===== src/rtl/instr_mem_loader_pkg.sv =====
`default_nettype none
`timescale 1ns/1ps
// ============================================================================
// Module      : instr_loader_pkg
// Description : Shared constants and FSM state type for the instruction-memory
//               loader (byte-stream to 19-bit instruction packer).
// Revision    : 1.0 - initial release
// ============================================================================
package instr_loader_pkg;

    localparam int ADDR_W          = 12;
    localparam int INSTR_W         = 19;
    localparam int BYTES_PER_INSTR = 3;
    localparam int HDR_BYTES       = 2;
    localparam int PACK_W          = 8 * BYTES_PER_INSTR;

    typedef enum logic [3:0] {
        ST_IDLE   = 4'd0,
        ST_HDR_HI = 4'd1,
        ST_HDR_LO = 4'd2,
        ST_B0     = 4'd3,
        ST_B1     = 4'd4,
        ST_B2     = 4'd5,
        ST_WRITE  = 4'd6,
        ST_CHK    = 4'd7,
        ST_DONE   = 4'd8,
        ST_ERR    = 4'd9
    } loader_state_t;

endpackage
`default_nettype wire


===== src/rtl/instr_mem_loader_if.sv =====
`default_nettype none
`timescale 1ns/1ps
// ============================================================================
// Module      : instr_mem_loader_if
// Description : Byte-stream input handshake plus instruction-memory write port
//               of the loader. master = stream source / memory, slave = loader.
// Revision    : 1.0 - initial release
// ============================================================================
interface instr_mem_loader_if;
    import instr_loader_pkg::*;

    logic               in_valid;
    logic [7:0]         in_data;
    logic               in_ready;
    logic               im_we;
    logic [ADDR_W-1:0]  im_addr;
    logic [INSTR_W-1:0] im_wdata;

    modport master (
        output in_valid, in_data,
        input  in_ready, im_we, im_addr, im_wdata
    );

    modport slave (
        input  in_valid, in_data,
        output in_ready, im_we, im_addr, im_wdata
    );
endinterface
`default_nettype wire


===== src/rtl/instr_mem_loader_packer.sv =====
`default_nettype none
`timescale 1ns/1ps
// ============================================================================
// Module      : instr_byte_packer
// Description : 24-bit big-endian byte shift register. load starts a new word
//               with the given byte, shift appends a byte, clr empties it.
//               Presents the low 19 bits and a flag for nonzero top 5 bits.
// Revision    : 1.0 - initial release
// ============================================================================
module instr_byte_packer
    import instr_loader_pkg::*;
(
    input  wire logic               clk,
    input  wire logic               rst,      // asynchronous, active-low
    input  wire logic               clr,
    input  wire logic               load,
    input  wire logic               shift,
    input  wire logic [7:0]         data_in,
    output logic      [INSTR_W-1:0] word,
    output logic                    hi_nz
);

    logic [PACK_W-1:0] r_shift;

    // Byte assembly register; load has priority over shift so a new word never
    // inherits bytes from the previous instruction.
    always_ff @(posedge clk or negedge rst) begin
        if (!rst) begin
            r_shift <= '0;
        end else if (clr) begin
            r_shift <= '0;
        end else if (load) begin
            r_shift <= {{(PACK_W-8){1'b0}}, data_in};
        end else if (shift) begin
            r_shift <= {r_shift[PACK_W-9:0], data_in};
        end
    end

    // Split the assembled bytes into instruction bits and illegal high bits.
    always_comb begin
        word  = r_shift[INSTR_W-1:0];
        hi_nz = |r_shift[PACK_W-1:INSTR_W];
    end

endmodule
`default_nettype wire


===== src/rtl/instr_mem_loader.sv =====
`default_nettype none
`timescale 1ns/1ps
// ============================================================================
// Module      : instr_mem_loader
// Description : Fills instruction memory from a byte stream: 2-byte header
//               (instruction count), then 3 bytes per instruction, written to
//               consecutive addresses from 0. Holds the CPU in reset until a
//               load completes cleanly.
//               Optional macro LOADER_CHECKSUM_EN adds a trailing XOR
//               checksum byte verified before declaring the load done.
// Revision    : 1.0 - initial release
// ============================================================================
module instr_mem_loader
    import instr_loader_pkg::*;
(
    input  wire logic           clk,
    input  wire logic           rst,        // asynchronous, active-low
    input  wire logic           start,
    instr_mem_loader_if.slave   bus,
    output logic                cpu_hold,
    output logic                done,
    output logic                err
);

`ifdef LOADER_CHECKSUM_EN
    localparam loader_state_t c_end_state = ST_CHK;
`else
    localparam loader_state_t c_end_state = ST_DONE;
`endif

    loader_state_t      r_state;
    loader_state_t      w_next;
    logic [ADDR_W-1:0]  r_count;      // instructions still to write
    logic [ADDR_W-1:0]  r_addr;       // address of the next write
    logic [ADDR_W-1:0]  r_im_addr;    // last written address, held between writes
    logic [INSTR_W-1:0] r_im_wdata;   // last written data, held between writes
`ifdef LOADER_CHECKSUM_EN
    logic [7:0]         r_csum;
`endif

    logic               w_ready;
    logic               w_xfer;
    logic               w_start_ok;
    logic [ADDR_W-1:0]  w_n_hdr;
    logic [INSTR_W-1:0] w_word;
    logic               w_hi_nz;

    assign w_xfer     = bus.in_valid & w_ready;
    assign w_start_ok = start & ((r_state == ST_IDLE) | (r_state == ST_DONE) |
                                 (r_state == ST_ERR));
    assign w_n_hdr    = {r_count[ADDR_W-1:8], bus.in_data};

    instr_byte_packer u_packer (
        .clk     (clk),
        .rst     (rst),
        .clr     (w_start_ok),
        .load    ((r_state == ST_B0) & w_xfer),
        .shift   (((r_state == ST_B1) | (r_state == ST_B2)) & w_xfer),
        .data_in (bus.in_data),
        .word    (w_word),
        .hi_nz   (w_hi_nz)
    );

    // State register.
    always_ff @(posedge clk or negedge rst) begin
        if (!rst) begin
            r_state <= ST_IDLE;
        end else begin
            r_state <= w_next;
        end
    end

    // Next-state logic; stream states advance only on an accepted byte.
    always_comb begin
        w_next = r_state;
        unique case (r_state)
            ST_IDLE, ST_DONE, ST_ERR: if (start) w_next = ST_HDR_HI;
            ST_HDR_HI: if (w_xfer) w_next = ST_HDR_LO;
            ST_HDR_LO: if (w_xfer) w_next = (w_n_hdr == '0) ? c_end_state : ST_B0;
            ST_B0:     if (w_xfer) w_next = (|bus.in_data[7:3]) ? ST_ERR : ST_B1;
            ST_B1:     if (w_xfer) w_next = ST_B2;
            ST_B2:     if (w_xfer) w_next = ST_WRITE;
            // hi_nz cannot be set after a legal byte0; it is a guard against
            // ever writing a word with illegal high bits.
            ST_WRITE:  w_next = w_hi_nz ? ST_ERR :
                                (r_count == ADDR_W'(1)) ? c_end_state : ST_B0;
`ifdef LOADER_CHECKSUM_EN
            ST_CHK:    if (w_xfer) w_next = ((r_csum ^ bus.in_data) == 8'h00) ?
                                            ST_DONE : ST_ERR;
`endif
            default:   w_next = ST_IDLE;
        endcase
    end

    // Moore outputs; write address/data hold their last value outside WRITE.
    always_comb begin
        w_ready = (r_state == ST_HDR_HI) | (r_state == ST_HDR_LO) |
                  (r_state == ST_B0) | (r_state == ST_B1) | (r_state == ST_B2);
`ifdef LOADER_CHECKSUM_EN
        w_ready = w_ready | (r_state == ST_CHK);
`endif
        bus.in_ready = w_ready;
        bus.im_we    = (r_state == ST_WRITE) & ~w_hi_nz;
        bus.im_addr  = (r_state == ST_WRITE) ? r_addr : r_im_addr;
        bus.im_wdata = (r_state == ST_WRITE) ? w_word : r_im_wdata;
        cpu_hold     = (r_state != ST_DONE);
        done         = (r_state == ST_DONE);
        err          = (r_state == ST_ERR);
    end

    // Count, address, held write outputs and running checksum.
    always_ff @(posedge clk or negedge rst) begin
        if (!rst) begin
            r_count    <= '0;
            r_addr     <= '0;
            r_im_addr  <= '0;
            r_im_wdata <= '0;
`ifdef LOADER_CHECKSUM_EN
            r_csum     <= '0;
`endif
        end else begin
            if (w_start_ok) begin
                r_addr <= '0;
            end
            if ((r_state == ST_HDR_HI) && w_xfer) begin
                r_count <= {bus.in_data[ADDR_W-9:0], 8'h00};
            end
            if ((r_state == ST_HDR_LO) && w_xfer) begin
                r_count <= w_n_hdr;
            end
            if (r_state == ST_WRITE) begin
                r_addr     <= r_addr + ADDR_W'(1);
                r_count    <= r_count - ADDR_W'(1);
                r_im_addr  <= r_addr;
                r_im_wdata <= w_word;
            end
`ifdef LOADER_CHECKSUM_EN
            if (w_start_ok) begin
                r_csum <= '0;
            end else if (w_xfer && (r_state != ST_CHK)) begin
                r_csum <= r_csum ^ bus.in_data;
            end
`endif
        end
    end

endmodule
`default_nettype wire


===== src/flat_wrapper.sv =====
// flat-port wrapper written by rule: the top's interface ports become plain ports
module instr_mem_loader_flat import instr_loader_pkg::*;
  (clk, rst, start, cpu_hold, done, err, bus_in_valid, bus_in_data, bus_in_ready, bus_im_we, bus_im_addr, bus_im_wdata);
  instr_mem_loader_if bus_i ();
  input  wire logic clk;
  input  wire logic rst;
  input  wire logic start;
  output logic cpu_hold;
  output logic done;
  output logic err;
  input wire logic [$bits(bus_i.in_valid)-1:0] bus_in_valid;
  input wire logic [$bits(bus_i.in_data)-1:0] bus_in_data;
  output wire logic [$bits(bus_i.in_ready)-1:0] bus_in_ready;
  output wire logic [$bits(bus_i.im_we)-1:0] bus_im_we;
  output wire logic [$bits(bus_i.im_addr)-1:0] bus_im_addr;
  output wire logic [$bits(bus_i.im_wdata)-1:0] bus_im_wdata;
  assign bus_i.in_valid = bus_in_valid;
  assign bus_i.in_data = bus_in_data;
  assign bus_in_ready = bus_i.in_ready;
  assign bus_im_we = bus_i.im_we;
  assign bus_im_addr = bus_i.im_addr;
  assign bus_im_wdata = bus_i.im_wdata;
  instr_mem_loader u_core (.clk(clk), .rst(rst), .start(start), .bus(bus_i), .cpu_hold(cpu_hold), .done(done), .err(err));
endmodule

===== config.mk =====
export PLATFORM = ihp-sg13g2
export DESIGN_NAME = instr_mem_loader_flat
export DESIGN_NICKNAME = d
export VERILOG_FILES = /design/src/rtl/instr_mem_loader_pkg.sv /design/src/rtl/instr_mem_loader_if.sv /design/src/rtl/instr_mem_loader_packer.sv /design/src/rtl/instr_mem_loader.sv /design/src/flat_wrapper.sv
export SDC_FILE = /design/constraint.sdc
export NUM_CORES = 1
export LEC_CHECK = 0
export ABC_AREA = 1
export BUFFER_PORTS_ARGS = -buffer_cell sg13g2_buf_2
export CAP_MARGIN = 20
export CORE_ASPECT_RATIO = 1.25
export CORE_UTILIZATION = 40
export CTS_BUF_LIST = sg13g2_buf_8 sg13g2_buf_16
export DETAILED_ROUTE_END_ITERATION = 8
export GPL_TIMING_DRIVEN = 0
export SETUP_SLACK_MARGIN = 0.3
export SYNTH_ARGS = -nofsm -noshare
export SYNTH_HDL_FRONTEND = slang
export SYNTH_SLANG_ARGS = --single-unit

===== constraint.sdc =====
create_clock -name clk -period 1 [get_ports clk]
set_input_delay 0.1 -clock clk [delete_from_list [all_inputs] [get_ports clk]]
set_output_delay 0.1 -clock clk [all_outputs]
set_load 0.02 [all_outputs]

==> flow_summary.toml <==
[placed_design]
pre_cts_ws_ns = -1.08
hpwl_um = 10800
postPlaceCellArea_sq_um = 8120
dp_cells = 517
gp_congestion = 0.478
numPortBuffers = 47

[setup_path]
critPathArrivalTime_ns = 1.46
crit_chain = "buf_8 > buf_16 > nor2_2 > nand2_2 > buf_8 > buf_4 > buf_8 > buf_16 > buf_16 > buf_16 > nand2_2 > o21ai_1 > buf_2"
required_ns = 0.90
critPathMaxFanout = 8
cp_common_cell = "buf_16"
max_stage_delay_ns = 0.19
start_kind = "flop"
cp_num_buf_inv = 9
worstSetupPathType = "reg -> out"
cp_slowest_cell = "dfrbpq_2"
crit_family = "buffers and inverters"
endpoint_kind = "output port"

[layout]
fin_nets = 628
drive_gt1_share_pct = 31.8
fin_area_sq_um = 10800
fillerInstances = 833
regArea_sq_um = 4080
area_growth_pct = 52.4
fin_cells = 629
multi_input_area_sq_um = 2610
antenna_cells = 0

[floorplan]
start_util_pct = 40.6
n_tap_cell = 0
fp.dieH_um = 184
placement_rows = 39
io_pins = 48
core_sq_um = 17500
die_x_um = 154
die-area_sq_um = 28400

[logic_synthesis]
ys_warn_count = 1
syn-instance-count = 438
synthTopCellsByCount = "dfrbpq_1, nand2_1, o21ai_1, inv_1, nand3_1"
synth_area_sq_um = 7100
synth_cell_types = 33
ys_seq_area_share_pct = 57.3
synth_area_per_cell_sq_um = 16.2
synth_top_cell_by_area = "dfrbpq_1"
yosysMostFrequentCell = "dfrbpq_1"
synth-main-ff-cell = "dfrbpq_1"
synth_top_cell_area_share_pct = 57.3
synth_area_leaders = "dfrbpq_1, o21ai_1, nand2_1"
yosys_register_bits = 83
syn_nets = 450

[route]
dr.first_iter.drc_count = 200
wl_per_cell_um = 26.7
via_count = 3777
dr.pass1.iters = 4
drc = 0
postRouteAntennaNets = 0
wirelength_um = 16800
via_per_inst = 6.00

[sta]
rsz0062_at_grt = "true"
drv_fanout = 1
tightest_slew_ns = 0.244
maxSlewHeadroom_pct = 90.3
fmax_ghz = 0.640
min_period_ns = 1.56
maxSlewViolCount = 0
post-route-period-util_pct = 156
fin_hold_ws_ns = 0.0164
fin_ws_ns = -0.563
report.final.hold_viol_count = 0
finalSetupViolCount = 119
skew_ns = 0.00546

[cts]
clk_pin_slew_worst_paths_ns = 0.03
tritoncts = "built"
cts.sinks = 83
cts_root_buffer = "buf_8"
htreeDepth = 4
cts_buffers = 17
clk_path_buf_depth = 2
clk_latency_ns = 0.30

[grt]
antenna_found_initial = 0
globalRoutemetal4Util_pct = 0.389
grt_pass1_wl_um = 24700
overflow = 0
metal3_usage_pct = 11.2
metal2_usage_pct = 20.6
grt_pass1_vias = 3726
grt_usage_pct = 7.77
busiest_layer = "Metal2"
grt_max_degree = 17

[pwr]
vdd_drop_max_mv = 14.9
leakage_nw = 529
p_per_area_nw_per_um2 = 1160

[run_status]
violations = "fanout limit, setup timing"
status = "finished, violations left"

[flow_run]
cap_violations = 0

[hold_path]
min_path_type = "in -> reg"
area by class of cell:
| cell class | instances | area share, % |
|---|---|---|
| Inverter | 64 | 3.79 |
| Clock buffer | 17 | 6.93 |
| Clock inverter | 15 | 0.755 |
| Buffer | 17 | 5.57 |
| Sequential cell | 83 | 37.7 |
| Timing Repair Buffer | 159 | 21.1 |
| Multi-Input combinational cell | 274 | 24.1 |
cells by family after synthesis:
group | share of synthesized area (%)
AO/OA/AOI/OAI | 13.5
XOR/XNOR | 0.818
buffers and inverters | 8.13
flip-flops | 57.3
multiplexers | 0.511
AND/OR/NAND/NOR | 19.8
power by group:
part | total [W] | internal [W] | switching, W
combinational | 0.00351 | 0.00181 | 0.00170
sequential | 0.00551 | 0.00528 | 0.000229
clock | 0.00356 | 0.00244 | 0.00112
state kept, by name, indices dropped and copies added (netlist names):
signal	cells
u_core.r_state	4
u_core.r_im_wdata	19
u_core.r_im_addr	12
u_core.r_count	12
u_core.u_packer.r_shift	24
u_core.r_addr	12
metal layers:
layer	up-vias	routed length, um
Metal1	1876	-
Metal2	1767	9400
Metal3	134	6660
Metal4	0	725
Metal5	-	0
tightest hold or removal path, delay by kind of cell:
| kind | cells | cell delay, ns |
|---|---|---|
| AOI/OAI and AO/OA | 1 | 0.04 |
| buffers and inverters | 1 | 0.09 |
| and+or+nand+nor | 1 | 0.05 |
stage by stage:
step	util (%)	TNS [ns]	power, W
after CTS	58.3	-39.98	0.0121
after detailed placement	46.4	-69.19	0.00774
after global routing	61.9	-55.22	0.0130
after floorplan	-	-1.48	0.00708
after global placement	45.1	-37.05	0.00763
final	61.9	-44.70	0.0126
final timing paths:
kind,to,depth (start not counted),slack (ns),from
worst min-delay path,u_core.u_packer.r_shift[2],3,0.02,bus_in_data[2]
worst min register to register,u_core.u_packer.r_shift[23],2,0.28,u_core.u_packer.r_shift[15]
min in group asynchronous,u_core.u_packer.r_shift[5],3,0.29,rst
worst max-delay path,bus_im_wdata[3],13,-0.56,u_core.r_state[0]
worst max register to register,u_core.r_state[0],16,-0.54,u_core.r_state[0]
max in group asynchronous,u_core.r_im_wdata[13],5,0.31,rst
what timing repair did:
item,in CTS,in global routing
gates resized for setup,96,49
setup endpoints to repair,143,119
hold buffers,3,0
endpoints found under the hold margin,3,0
setup buffers,56,21
pin swaps,22,18
placed cells by master, fill, tap and decap left out, types with 16 or more instances in the layout:
master,n
buf_8,25
nand2_2,23
buf_16,44
nor2_2,16
buf_1,61
nand2_1,61
o21ai_1,73
inv_1,70
dfrbpq_1,76
buf_2,57
nand3_1,23
Power figures use the tool's default switching activity.
